`src/rtl/seg_scan_decoder.sv`:
```
// -----------------------------------------------------------------------------
// seg_scan_decoder
//
// Receive side of a multiplexed, active-low 7-segment scan bus. The scanning
// source drives one digit enable low at a time together with that digit's
// cathode pattern. This block waits until the pins have been quiet for SETTLE
// samples, then latches the pattern into that digit's register. The result is
// eight static segment buses. A digit that is not refreshed within TIMEOUT
// cycles goes stale and reads as blank (8'hFF).
//
// Parameters
//   SETTLE  : consecutive identical synced samples needed before a capture (>= 2)
//   TIMEOUT : cycles without refresh before a digit goes stale
//   ERR_W   : width of the illegal-enable error counter
//
// Ports
//   clk          in   1      sole clock, rising edge
//   rst          in   1      synchronous reset, active-low
//   an           in   8      digit enables, active-low, asynchronous to clk
//   cath         in   8      {DP,G,F,E,D,C,B,A}, active-low, asynchronous to clk
//   seg0..seg7   out  8      reconstructed segments, active-low, 8'hFF = blank
//   valid        out  8      bit i set while digit i is fresh
//   err_cnt      out  ERR_W  saturating count of entries into multi-low AN patterns
// -----------------------------------------------------------------------------
module seg_scan_decoder #(
  parameter int SETTLE  = 4,
  parameter int TIMEOUT = 200000,
  parameter int ERR_W   = 8
) (
  input  logic             clk,
  input  logic             rst,
  input  logic [7:0]       an,
  input  logic [7:0]       cath,
  output logic [7:0]       seg0,
  output logic [7:0]       seg1,
  output logic [7:0]       seg2,
  output logic [7:0]       seg3,
  output logic [7:0]       seg4,
  output logic [7:0]       seg5,
  output logic [7:0]       seg6,
  output logic [7:0]       seg7,
  output logic [7:0]       valid,
  output logic [ERR_W-1:0] err_cnt
);

  localparam int CNT_W = $clog2(SETTLE + 1);
  localparam int AGE_W = $clog2(TIMEOUT + 1);

  typedef enum logic [1:0] {
    IDLE,
    SETTLING,
    CAPTURED
  } state_e;

  // ---------------------------------------------------------------------------
  // Input synchronizers
  // ---------------------------------------------------------------------------
  // NOTE: two flops in series per bit give a metastable first stage a full
  // cycle to resolve; nothing downstream may look at the first stage.
  logic [7:0] an_meta_q, an_s_q;
  logic [7:0] cath_meta_q, cath_s_q;

  // NOTE: every clocked register uses non-blocking assignment so all flops
  // sample their inputs from the same edge, independent of statement order.
  always_ff @(posedge clk) begin
    if (!rst) begin
      an_meta_q   <= 8'hFF;
      an_s_q      <= 8'hFF;
      cath_meta_q <= 8'hFF;
      cath_s_q    <= 8'hFF;
    end else begin
      an_meta_q   <= an;
      an_s_q      <= an_meta_q;
      cath_meta_q <= cath;
      cath_s_q    <= cath_meta_q;
    end
  end

  // ---------------------------------------------------------------------------
  // Stability tracking
  // ---------------------------------------------------------------------------
  logic [15:0]      prev_q;
  logic [CNT_W-1:0] cnt_q, cnt_d;
  logic             same;
  logic             onehot_low;
  logic             illegal;
  logic             illegal_entry;
  logic             settle_hit;

  assign same       = ({an_s_q, cath_s_q} == prev_q);
  assign onehot_low = $onehot(~an_s_q);
  assign illegal    = (an_s_q != 8'hFF) && !onehot_low;
  // Counted once when an illegal pattern first appears, not while it is held.
  assign illegal_entry = illegal && (an_s_q != prev_q[15:8]);

  // NOTE: each combinational block assigns a default first, so no path can
  // leave a signal unassigned and infer a latch.
  always_comb begin
    cnt_d = '0;
    if (same) begin
      cnt_d = (cnt_q == CNT_W'(SETTLE)) ? cnt_q : cnt_q + CNT_W'(1);
    end
  end

  // The counter reaches SETTLE-1 on the last of the SETTLE stable samples,
  // which places the capture 2 + SETTLE edges after the pins settle.
  assign settle_hit = same && (cnt_d == CNT_W'(SETTLE - 1));

  always_ff @(posedge clk) begin
    if (!rst) begin
      prev_q <= 16'hFFFF;
      cnt_q  <= '0;
    end else begin
      prev_q <= {an_s_q, cath_s_q};
      cnt_q  <= cnt_d;
    end
  end

  // ---------------------------------------------------------------------------
  // Capture FSM: state register / next state / output
  // ---------------------------------------------------------------------------
  state_e state_q, state_d;
  logic   capture;

  always_ff @(posedge clk) begin
    if (!rst) state_q <= IDLE;
    else      state_q <= state_d;
  end

  always_comb begin
    state_d = state_q;
    if (!onehot_low) begin
      state_d = IDLE;
    end else begin
      case (state_q)
        IDLE:     state_d = SETTLING;
        SETTLING: if (settle_hit) state_d = CAPTURED;
        CAPTURED: if (!same)      state_d = SETTLING;
        default:  state_d = IDLE;
      endcase
    end
  end

  // Only the SETTLING->CAPTURED transition writes, so a held pattern is
  // captured exactly once. An illegal entry in the same cycle vetoes it.
  always_comb begin
    capture = (state_q == SETTLING) && onehot_low && settle_hit && !illegal_entry;
  end

  // ---------------------------------------------------------------------------
  // Per-digit storage, ageing and validity
  // ---------------------------------------------------------------------------
  logic [7:0]       seg_q [8];
  logic [AGE_W-1:0] age_q [8];
  logic [AGE_W-1:0] age_d [8];
  logic [7:0]       valid_q, valid_d;
  logic [7:0]       cap_vec;

  assign cap_vec = capture ? ~an_s_q : 8'h00;

  // A capture on the cycle the age would reach TIMEOUT wins: age restarts
  // at zero and the digit stays valid.
  always_comb begin
    valid_d = valid_q;
    for (int i = 0; i < 8; i++) begin
      age_d[i] = '0;
      if (cap_vec[i]) begin
        age_d[i]   = '0;
        valid_d[i] = 1'b1;
      end else begin
        age_d[i] = (age_q[i] == AGE_W'(TIMEOUT)) ? age_q[i] : age_q[i] + AGE_W'(1);
        if (age_d[i] == AGE_W'(TIMEOUT)) valid_d[i] = 1'b0;
      end
    end
  end

  // NOTE: the digit registers are a small flop array, not RAM, and must come
  // out of reset blank, so they are reset alongside the rest of the state.
  always_ff @(posedge clk) begin
    if (!rst) begin
      valid_q <= 8'h00;
      for (int i = 0; i < 8; i++) begin
        seg_q[i] <= 8'hFF;
        age_q[i] <= '0;
      end
    end else begin
      valid_q <= valid_d;
      for (int i = 0; i < 8; i++) begin
        if (cap_vec[i]) seg_q[i] <= cath_s_q;
        age_q[i] <= age_d[i];
      end
    end
  end

  // ---------------------------------------------------------------------------
  // Error counter
  // ---------------------------------------------------------------------------
  logic [ERR_W-1:0] err_q, err_d;

  always_comb begin
    err_d = err_q;
    if (illegal_entry && (err_q != '1)) err_d = err_q + ERR_W'(1);
  end

  always_ff @(posedge clk) begin
    if (!rst) err_q <= '0;
    else      err_q <= err_d;
  end

  // ---------------------------------------------------------------------------
  // Outputs: stale digits read blank
  // ---------------------------------------------------------------------------
  logic [7:0] seg_out [8];

  always_comb begin
    for (int i = 0; i < 8; i++) begin
      seg_out[i] = valid_q[i] ? seg_q[i] : 8'hFF;
    end
  end

  assign seg0    = seg_out[0];
  assign seg1    = seg_out[1];
  assign seg2    = seg_out[2];
  assign seg3    = seg_out[3];
  assign seg4    = seg_out[4];
  assign seg5    = seg_out[5];
  assign seg6    = seg_out[6];
  assign seg7    = seg_out[7];
  assign valid   = valid_q;
  assign err_cnt = err_q;

endmodule

```
`config.mk`:
```
export PLATFORM = asap7
export DESIGN_NAME = seg_scan_decoder
export DESIGN_NICKNAME = d
export VERILOG_FILES = /design/src/rtl/seg_scan_decoder.sv
export SDC_FILE = /design/constraint.sdc
export NUM_CORES = 1
export LEC_CHECK = 0
export BUFFER_PORTS_ARGS = -buffer_cell BUFx2_ASAP7_75t_R
export CORE_MARGIN = 1
export CORE_UTILIZATION = 65
export CORNER = BC
export DETAILED_ROUTE_END_ITERATION = 7
export MAX_ROUTING_LAYER = M5
export PLACE_DENSITY = 0.84
export SETUP_SLACK_MARGIN = 10.0
export SLEW_MARGIN = 20
export SYNTH_ARGS = -nofsm -noshare
export SYNTH_HDL_FRONTEND = slang
export SYNTH_SLANG_ARGS = --single-unit
```
`constraint.sdc`:
```
# times in ps, capacitances in fF
create_clock -name clk -period 1075 [get_ports clk]
set_input_delay 322.5 -clock clk [delete_from_list [all_inputs] [get_ports clk]]
set_output_delay 322.5 -clock clk [all_outputs]
set_load 2 [all_outputs]
```
After elaboration in Yosys (flattened, before gate mapping)
Memory sizes are Yosys's and may differ from the RTL's.
Index checks and enable logic that the tools add are counted.
{"block": "word_totals", "regBits": 69, "mem_bits_rw": 208, "elab_cells": 187, "out_inout_bits": 80, "input_bits": 18, "mem_count": 2}
{"block": "classes", "bitwise": 17, "n_eq_ne": 27, "n_reduce_logical": 20, "addsub": 17, "n_mux": 88}
{"name": "age_q", "words": 8, "width": 18, "rd": 8, "rd_ports_with_merged_regs": 0, "wr": 8, "line": "154", "source": "logic [AGE_W-1:0] age_q [8];"}
{"name": "seg_q", "words": 8, "width": 8, "rd": 8, "rd_ports_with_merged_regs": 0, "wr": 8, "line": "153", "source": "logic [7:0] seg_q [8];"}
{"operator": "18-bit 2-to-1 mux", "count": 24}
{"operator": "18-bit == test, second input constant", "count": 16}
{"operator": "18-bit by 1-bit adder with 18-bit output, second input constant", "count": 8}
{"operator": "8-bit 2-to-1 mux", "count": 17}
{"operator": "1-bit 2-to-1 mux", "count": 42}
{"operator": "16-bit == test", "count": 1}
{"operator": "8-bit != test, second input constant", "count": 2}
{"operator": "1-bit bitwise OR", "count": 16}
{"operator": "2-bit nonzero test", "count": 8}
{"operator": "1-bit by 1-bit adder with 2-bit output", "count": 4}
{"operator": "8-bit by 1-bit adder with 8-bit output, second input constant", "count": 1}
{"operator": "8-bit != test", "count": 1}
{"operator": "8-bit NOT", "count": 1}
{"operator": "1-bit logical AND", "count": 7}
{"operator": "2-bit by 2-bit adder with 3-bit output", "count": 2}
{"operator": "3-bit 2-to-1 mux", "count": 2}
{"operator": "2-bit one-hot mux with 3 select lines", "count": 1}
{"operator": "3-bit by 3-bit adder with 4-bit output", "count": 1}
{"operator": "4-bit by 1-bit == test with 1-bit output, second input constant", "count": 1}
{"operator": "2-bit 2-to-1 mux", "count": 2}
{"operator": "2-bit != test, second input constant", "count": 2}
{"operator": "2-bit AND reduction", "count": 2}
{"operator": "3-bit by 1-bit adder with 3-bit output, second input constant", "count": 1}
{"operator": "3-bit by 2-bit == test with 1-bit output, second input constant", "count": 1}
{"operator": "5 further kinds", "count": 6}

Longest topological paths before layout
Gate-level depths: netlist of run 1.
{"block": "depth", "ltp_word": 15, "mapped_depth": 12, "ltp_nobuf": 9}

Worst setup path after synthesis of run 1
No wires, ideal clock.
{"block": "synth_path", "path_type": "input to register", "start": "input rst", "end": "memory seg_q[4][0], in the netlist seg_q[1][0]", "n_path_buf": 3, "path_slack_ps": 629.2, "stages": 5, "arrival_time_ps": 430.8, "setup_ps": 15.1, "required_time_ps": 1059.9, "path_cell_list": "BUFx2 -> BUFx2 -> BUFx2 -> NAND3x1 -> OA21x2"}
{"element": "start, declared", "line": "31", "source": "input logic rst,"}
{"element": "end, declared", "line": "153"}

Final worst setup path of run 1
{"block": "layout_path", "start": "register valid_q[7], in the netlist valid[7]", "end": "output seg7[0]"}
{"block": "layout_between", "elab_chain_len": 1}
{"element": "start, declared", "line": "156", "source": "logic [7:0] valid_q, valid_d;"}
{"element": "start signal, assigned", "line": "187", "source": "valid_q <= valid_d;"}
{"element": "8-bit 2-to-1 mux", "line": "217", "source": "seg_out[i] = valid_q[i] ? seg_q[i] : 8'hFF;"}
{"element": "end, declared", "line": "41", "source": "output logic [7:0] seg7,"}
Every way passes these cells.

==> impl_metrics.ini, run 1 <==
[pwr]
powerDensity_mw_per_mm2 = 4050
p_leak_nw = 128
internal_power_w = 0.000618
p_seq_share_pct = 51.4
p_switching_w = 0.000168
peakVddDrop_mv = 2.45
comb_power_share_pct = 4.7
clkPwrFrac_pct = 43.9
switching_share_pct = 21.3

[yosys]
yosysSeqAreaShare_pct = 45.2
synth_top_area_cell = DFFHQNx1
ys_ff_latch = 277
synthFlopType = DFFHQNx1
syn_avg_cell_area_sq_um = 0.138
synth_top_cells_by_area = DFFHQNx1, AND3x1, NAND2x1
synth_cells = 1297
ys_types = 31
synthTopCellsByCount = DFFHQNx1, AND3x1, NAND2x1
syn_nets = 1316
synth_top_area_share_pct = 45.2
syn_area_sq_um = 179
async_reset_ff_share_pct = 0
synth_most_common_cell = DFFHQNx1
yosysWarnings = 1

[worst_hold_path]
worstHoldStart = an_meta_q[7]
holdCritPathClass = reg2reg

[critical_path]
cp-end-kind = output pin
start_kind = flop
reg2reg_from = an_s_q[0]
r2r_slack_ps = 677
reg2reg_to = age_q[0][0]
r2r_cells = 9
path_max_fanout = 9
critical_path.endpoint = seg7[0]
crit_path_start = valid[7]
crit_required_ps = 753
critical_path_class = reg2out
worst_ep_arrival_time_ps = 193

[clock_tree]
cts_buffers = 31
post-cts-setup-buffers = 0
cts.clk_slew.worst_paths_ps = 13
cts.htree.levels = 1
clk_latency_ps = 76
cts_max_path_buffers = 3
ctsHoldBuffers = 0
tritoncts = built
cts_resized = 0
cts.sinks = 277
root_buffer = BUFx4

[global_route]
grt_pass1_wl_um = 4840
overflow = 0
grt_use_total_pct = 13.4
use_m2_pct = 24.1
grt_pass1_vias = 10500
busiest_layer = M2
grt_use_m4_pct = 1.81
grt_max_degree = 53
grt.m3_usage_pct = 21.7

[finish]
fillers = 1388
syn2layout_area_growth_pct = 8.72
multi_input_area_sq_um = 89.4
drive_above_1_share_pct = 25.5
diodes = 0
fin_cells = 1519
nets = 1392
seq_area_sq_um = 80.8

[drt]
drtIter0Drc = 315
dr.pass1.iters = 5
wl_per_cell_um = 1.97
ant_nets = 0
dr_total_vias = 11300
vias_per_cell = 7.42
drc_errors = 0
drt-total-wl_um = 2990

[die]
core_sq_um = 272
die_w_um = 18.6
initial_core_util_pct = 65.6
pin_count = 98
rows = 61
die_h_um = 18.6
die-area_sq_um = 345

[sta]
skew_ps = 6.09
slew_headroom_pct = 45.2
worstMarginPinSlew_ps = 175
max_freq_ghz = 1.94
finalSetupViolations = 0
min_period_over_period_pct = 48.0
finalHoldViolations = 0
finalCriticalPeriod_ps = 516
fin_tns_setup_ps = 0
rsz0062_at_grt = false
drv_slew = 0

[placed_design]
dpl.hpwl_um = 2140
gp_congestion = 0.642
io_buffers = 97
dp.cells = 1462

[run_status]
status = complete, no violations

[flow_run]
drv_cap = 0
-- critical path: stages (launching register included) --
cell,delay [ps]
DFFHQNx1,42
INVx1,32
NAND2x1,22
BUFx2,19
-- flip-flops by register name, summed over array words and instances, names as in the netlist --
register     flops
prev_q          16
cath_s_q         8
cath_meta_q      8
cnt_q            3
err_cnt          8
an_meta_q        8
age_q          144
seg_q           64
state_q          2
an_s_q           8
valid            8
-- power by group through the flow --
stage,Combinational (W),Clock (W),Sequential [W]
global placement,0.0000365,0,0.000416
floorplan,0.0000358,0,0.000414
global route,0.0000385,0.000360,0.000404
CTS,0.0000370,0.000346,0.000404
detailed placement,0.0000369,0,0.000416
finish,0.0000370,0.000345,0.000404
-- how the worst min path moves through the flow --
stage,end,slack (ps),cells after the start
2_1_floorplan,an_s_q[0],30,1
3_3_place_gp,cath_s_q[1],31,1
3_5_place_dp,an_s_q[1],31,1
4_1_cts,an_s_q[7],26,1
5_1_grt,an_s_q[7],28,1
6_report,an_s_q[7],26,1
-- final cells by class --
cell class / count / area share, %
Clock buffer: 54 / 4.46
Clock inverter: 3 / 0.113
Inverter: 95 / 2.14
Multi-Input combinational cell: 868 / 46.1
Sequential cell: 277 / 41.6
Tap cell: 122 / 1.83
Timing Repair Buffer: 100 / 3.79
-- kinds of logic after synthesis --
logic type      share of synthesized area, %
simple gates                            34.5
buf+inv                                 4.69
flops                                   45.2
xor+xnor                                6.66
compound gates                          8.82
fa+ha+maj                              0.114
-- metal layers --
| layer | routed length (um) | part of all wire (%) |
|---|---|---|
| M3 | 1510 | 51 |
| M7 | 0 | 0 |
| M4 | 188 | 6.3 |
| M5 | 93 | 3.1 |
| M6 | 0 | 0 |
| M2 | 1190 | 40 |
-- metrics by stage --
step	hold WS (ps)	power (W)	utilization (%)	setup slack [ps]	cell area (sq um)
global placement	30.6	0.000453	68.1	521	185
detailed placement	30.7	0.000453	68.1	516	185
global route	28.1	0.000802	71.3	550	194
finish	25.9	0.000785	71.3	559	194
floorplan	30.4	0.000449	-	629	179
CTS	26.1	0.000787	71.3	557	194
-- placed cells by master (no fill, tap or decap), types with 24 or more instances in the layout --
cell / instances
DFFHQNx1: 277
XNOR2x2: 46
NOR2x1: 24
OA21x2: 25
OAI21x1: 33
AOI21x1: 52
NAND2x1: 166
XOR2x2: 27
OR4x1: 34
BUFx2: 99
BUFx8: 28
OR2x2: 48
INVx1: 95
OR3x1: 62
AND2x2: 44
AND4x1: 29
AND3x1: 182
Note: power is estimated with default switching activity, not from simulation.
==> run 2: changes to the inputs <==
ABC_AREA = 1   (was default)
CORE_UTILIZATION = 61   (was 65)
PLACE_DENSITY = 0.79   (was 0.84)
clock period = 485 ps   (was 1075 ps; I/O delays follow)
==> impl_metrics.ini, run 2 <==
[finish]
final_common_cell = DFFHQNx1
design_area_sq_um = 216
drive_above_1_share_pct = 28.8
final_cell_mix = DFFHQNx1, NAND2x1, NOR2x1
diodes = 0
fin_cells = 1769
largest_register = age_q
nets = 1633
syn2layout_area_growth_pct = 8.46
largest_reg_flops = 144
top_regs = age_q x144, seg_q x64, prev_q x16

[critical_path]
cp_cell_sequence = XNOR2x2 > FAx1 > INVx1 > AND3x1 > XOR2x2 > AND3x4 > NAND3x2 > NOR2x2 > NOR2x1 > INVx3 > NOR2x1
crit_cells = 11
slowest_stage = NOR2x1
cp-end-kind = flop
r2r_slack_ps = 94
critical_path.endpoint = age_q[0][71]
start_kind = flop
crit_path_start = an_s_q[0]
path_buf_inv = 2
reg2reg_from = an_s_q[0]
r2r_cells = 11
cp_top_family = simple AND/OR/NAND/NOR gates
crit_path_frequent_cell = NOR2x1
worst_ep_arrival_time_ps = 453
reg2reg_to = age_q[0][71]
path_max_fanout = 20
max_stage_delay_ps = 63
critical_path_class = reg2reg
crit_required_ps = 547

[yosys]
synthFlopType = DFFHQNx1
ys_types = 33
synth_top_area_share_pct = 40.6
synth_cells = 1504
synth_top_cells_by_area = DFFHQNx1, NAND2x1, NOR2x1
synth_most_common_cell = DFFHQNx1
yosysSeqAreaShare_pct = 40.6
syn_area_sq_um = 199
ys_ff_latch = 277
syn_avg_cell_area_sq_um = 0.132
synth_top_area_cell = DFFHQNx1
syn_nets = 1523
yosysWarnings = 1
async_reset_ff_share_pct = 0
synthTopCellsByCount = DFFHQNx1, NAND2x1, NOR2x1

[global_route]
grt_use_total_pct = 12.2
overflow = 0
grt_max_degree = 39
grt_pass1_wl_um = 5140
grt_pass1_vias = 11100

[flow_run]
drv_cap = 0

[sta]
finalCriticalPeriod_ps = 391
fin_tns_setup_ps = 0
skew_ps = 6.02
finalSetupViolations = 0
drv_slew = 0
worstMarginPinSlew_ps = 127
rsz0062_at_grt = false
slew_headroom_pct = 60.3
finalHoldViolations = 0
fin_hold_ws_ps = 26.9
max_freq_ghz = 2.56
min_period_over_period_pct = 80.7

[drt]
ant_nets = 0
drtIter0Drc = 267
vias_per_cell = 6.59
dr_total_vias = 11700
drt-total-wl_um = 3130
wl_per_cell_um = 1.77
dr.pass1.iters = 4
drc_errors = 0

[pwr]
clkPwrFrac_pct = 40.5
powerDensity_mw_per_mm2 = 7750
power.total_w = 0.00167
p_seq_share_pct = 53.3
comb_power_share_pct = 6.2
p_leak_nw = 142
peakVddDrop_mv = 2.50
p_switching_w = 0.000379
switching_share_pct = 22.6
internal_power_w = 0.00129

[clock_tree]
cts_resized = 0
cts.clk_slew.worst_paths_ps = 13
post-cts-setup-buffers = 0
cts.sinks = 277
clk_latency_ps = 75
cts_buffers = 31
cts.htree.levels = 1
cts_max_path_buffers = 3
tritoncts = built
ctsHoldBuffers = 0
root_buffer = BUFx4

[die]
die_w_um = 20.1
die_h_um = 20.1
die-area_sq_um = 402
rows = 66
pin_count = 98
core_sq_um = 321
initial_core_util_pct = 61.9

[placed_design]
io_buffers = 97
dp.cells = 1713
placed_cell_area_sq_um = 208
gp_congestion = 0.580
dpl.hpwl_um = 2350

[worst_hold_path]
holdCritPathClass = reg2reg

[run_status]
status = complete, no violations
-- run 2: cell types whose count changed after synthesis, moves of 44 or more --
cell,previous run,this run
NOR2x1,24,182
AND3x1,182,72
AND2x2,44,148
INVx1,95,178
OR3x1,62,3
XOR2x2,27,75
AOI21x1,52,96
-- run 2: final cells by class --
| class | instances | area [sq um] |
|---|---|---|
| Timing Repair Buffer | 101 | 7.48 |
| Fill cell | 1708 | 106 |
| Tap cell | 132 | 3.85 |
| Inverter | 184 | 8.22 |
| Clock buffer | 53 | 7.44 |
| Multi-Input combinational cell | 1019 | 108 |
| Sequential cell | 277 | 80.8 |
| Clock inverter | 3 | 0.219 |
-- run 2: through the flow --
step | util (%) | worst slack, ps
floorplan | - | 152
global placement | 64.8 | 103
detailed placement | 64.8 | 97.9
CTS | 67.2 | 96.5
global route | 67.2 | 79.7
finish | 67.2 | 93.8
-- run 2: power by group through the flow --
stage                     Sequential (W)  Clock [W]  Combinational (W)
after floorplan                 0.000916          0          0.0000964
final                           0.000890   0.000678           0.000104
after global routing            0.000891   0.000712           0.000108
after detailed placement        0.000918          0           0.000104
after global placement          0.000918          0           0.000103
after CTS                       0.000891   0.000683           0.000104
-- run 2: logic make-up (layout without fill, tap and decap cells) --
| kind of cell | after synthesis | after routing | synth area share, % |
|---|---|---|---|
| compound gates | 157 | 157 | 8.96 |
| xor+xnor | 100 | 100 | 8.10 |
| fa+ha+maj | 1 | 1 | 0.103 |
| buf+inv | 208 | 341 | 5.21 |
| flops | 277 | 277 | 40.6 |
| simple gates | 761 | 761 | 37.0 |
-- run 2: worst reg2reg max path: stages, from the launching register on --
cell and delay, ps:
DFFHQNx1 55, XNOR2x2 33, FAx1 43, INVx1 15, AND3x1 20, XOR2x2 20
AND3x4 19, NAND3x2 35, NOR2x2 30, NOR2x1 64, INVx3 30, NOR2x1 13
-- run 2: how the worst min path moves through the flow --
| stage | endpoint | cells after the start | slack (ps) | start |
|---|---|---|---|---|
| CTS | an_s_q[0] | 1 | 28 | an_meta_q[0] |
| detailed placement | cath_s_q[7] | 1 | 31 | cath_meta_q[7] |
| global route | an_s_q[2] | 1 | 29 | an_meta_q[2] |
| global placement | cath_s_q[0] | 1 | 30 | cath_meta_q[0] |
| floorplan | an_s_q[0] | 1 | 30 | an_meta_q[0] |
| finish | an_s_q[0] | 1 | 27 | an_meta_q[0] |
-- run 2: routing by layer --
layer	global-route usage, %	up-vias	part of all wire, %	wire length [um]
M1	-	4903	-	-
M2	23.6	6272	43	1340
M3	18.8	392	48	1500
M4	1.81	92	6.8	214
M5	1.58	0	2.3	73
M6	-	0	0	0
M7	-	-	0	0
==> run 3: changes to the inputs <==
clock period = 360 ps   (was 485 ps; I/O delays follow)
==> impl_metrics.ini, run 3 (synthesis results as in run 2) <==
[finish]
syn2layout_area_growth_pct = 9.51
design_area_sq_um = 218
drive_above_1_share_pct = 29.6
diodes = 0
nets = 1651
final_cell_mix = DFFHQNx1, NAND2x1, NOR2x1
largest_register = age_q
final_common_cell = DFFHQNx1
top_regs = age_q x144, seg_q x64, prev_q x16
largest_reg_flops = 144

[flow_run]
drv_cap = 0

[drt]
dr.pass1.iters = 4
drt-total-wl_um = 3110
wl_m4_um = 168
vias_per_cell = 6.47
ant_nets = 0
dr_total_vias = 11500
routed.top_layer = M5
drc_errors = 0
wl_per_cell_um = 1.74
drtIter0Drc = 185
wl_m2_um = 1390
dr_wl_m3_um = 1480

[sta]
rsz0062_at_grt = false
finalHoldViolations = 0
min_period_over_period_pct = 94.2
finalCriticalPeriod_ps = 339
finalSetupViolations = 0
skew_ps = 5.88
worstMarginPinSlew_ps = 91.3
drv_slew = 0
fin_tns_setup_ps = 0
layout_setup_ws_ps = 20.8
max_freq_ghz = 2.95
slew_headroom_pct = 71.5

[global_route]
grt_pass1_vias = 11200
overflow = 0
grt_use_total_pct = 12.2
grt_pass1_wl_um = 5140
grt_max_degree = 39

[worst_hold_path]
whs_endpoint = cath_s_q[0]
holdPathStages = 1
holdCritPathClass = reg2reg
worstHoldStart = cath_meta_q[0]

[placed_design]
placed_cell_area_sq_um = 210
io_buffers = 97
dpl.hpwl_um = 2340
gp_congestion = 0.581
place_worst_setup_slack_ps = 25.5

[critical_path]
cp_top_family = simple AND/OR/NAND/NOR gates
cp-end-kind = flop
cp_cell_sequence = INVx1 > FAx1 > INVx1 > AND3x1 > XOR2x2 > AND3x4 > NAND3x2 > NOR2x2 > NOR2x2 > INVx3 > NOR2x1
critical_path_class = reg2reg
path_buf_inv = 3
reg2reg_to = age_q[1][58]
crit_required_ps = 422
path_max_fanout = 19
crit_path_start = an_s_q[3]
slowest_stage = FAx1
worst_ep_arrival_time_ps = 401
max_stage_delay_ps = 48
r2r_cells = 11
r2r_slack_ps = 21
reg2reg_from = an_s_q[3]
start_kind = flop

[die]
pin_count = 98
initial_core_util_pct = 61.9
rows = 66
core_sq_um = 321
die_h_um = 20.1
die_w_um = 20.1
die-area_sq_um = 402

[clock_tree]
cts.sinks = 277
cts_max_path_buffers = 3
ctsHoldBuffers = 0
cts_resized = 0
root_buffer = BUFx4
cts_buffers = 31
tritoncts = built
cts.clk_slew.worst_paths_ps = 12
cts.htree.levels = 1
clk_latency_ps = 76

[pwr]
peakVddDrop_mv = 3.79
power.total_w = 0.00229
powerDensity_mw_per_mm2 = 10500
p_leak_nw = 144

[run_status]
status = complete, no violations
==> run 3: final cells by class <==
class / count / area (sq um)
repair buffers: 119 / 9.23
flip-flops and latches: 277 / 80.8
clock buffers: 52 / 7.77
inverters: 184 / 8.22
fillers: 1665 / 103
clock inverters: 3 / 0.219
well taps: 132 / 3.85
multi-input cells: 1019 / 108
==> run 3: where the power goes <==
part / internal [W] / total [W] / switching [W]
combinational: 0.0000606 / 0.000145 / 0.0000843
sequential: 0.00118 / 0.00120 / 0.0000189
clock: 0.000538 / 0.000946 / 0.000408
total: 0.00178 / 0.00229 / 0.000511
==> run 3: worst max path at each step <==
stage	endpoint	slack [ps]	cells after the start
detailed placement	age_q[1][71]	25	11
floorplan	age_q[1][31]	27	11
global placement	age_q[1][71]	28	11
CTS	age_q[1][58]	23	11
finish	age_q[1][58]	21	11
global route	age_q[1][58]	8	11
==> run 3: per-layer routing <==
| metal | global-route usage [%] | up-vias |
|---|---|---|
| M4 | 1.78 | 90 |
| M2 | 23.4 | 6159 |
| M6 | - | 0 |
| M5 | 1.68 | 0 |
| M3 | 18.7 | 359 |
| M7 | - | - |
| M1 | - | 4940 |
==> run 3: what timing repair did <==
item,CTS,global route
setup buffers,0,1
hold endpoints to repair,0,0
setup endpoints to repair,0,17
==> run 3: per-stage QoR <==
stage / utilization [%] / hold slack, ps / std cells
after detailed placement: 65.3 / 30.6 / 1730
after floorplan: - / 30.4 / 1504
after global routing: 67.8 / 29.7 / 1786
after CTS: 67.8 / 28.6 / 1785
after global placement: 65.3 / 30.6 / 1730
final: 67.8 / 28.5 / 1786
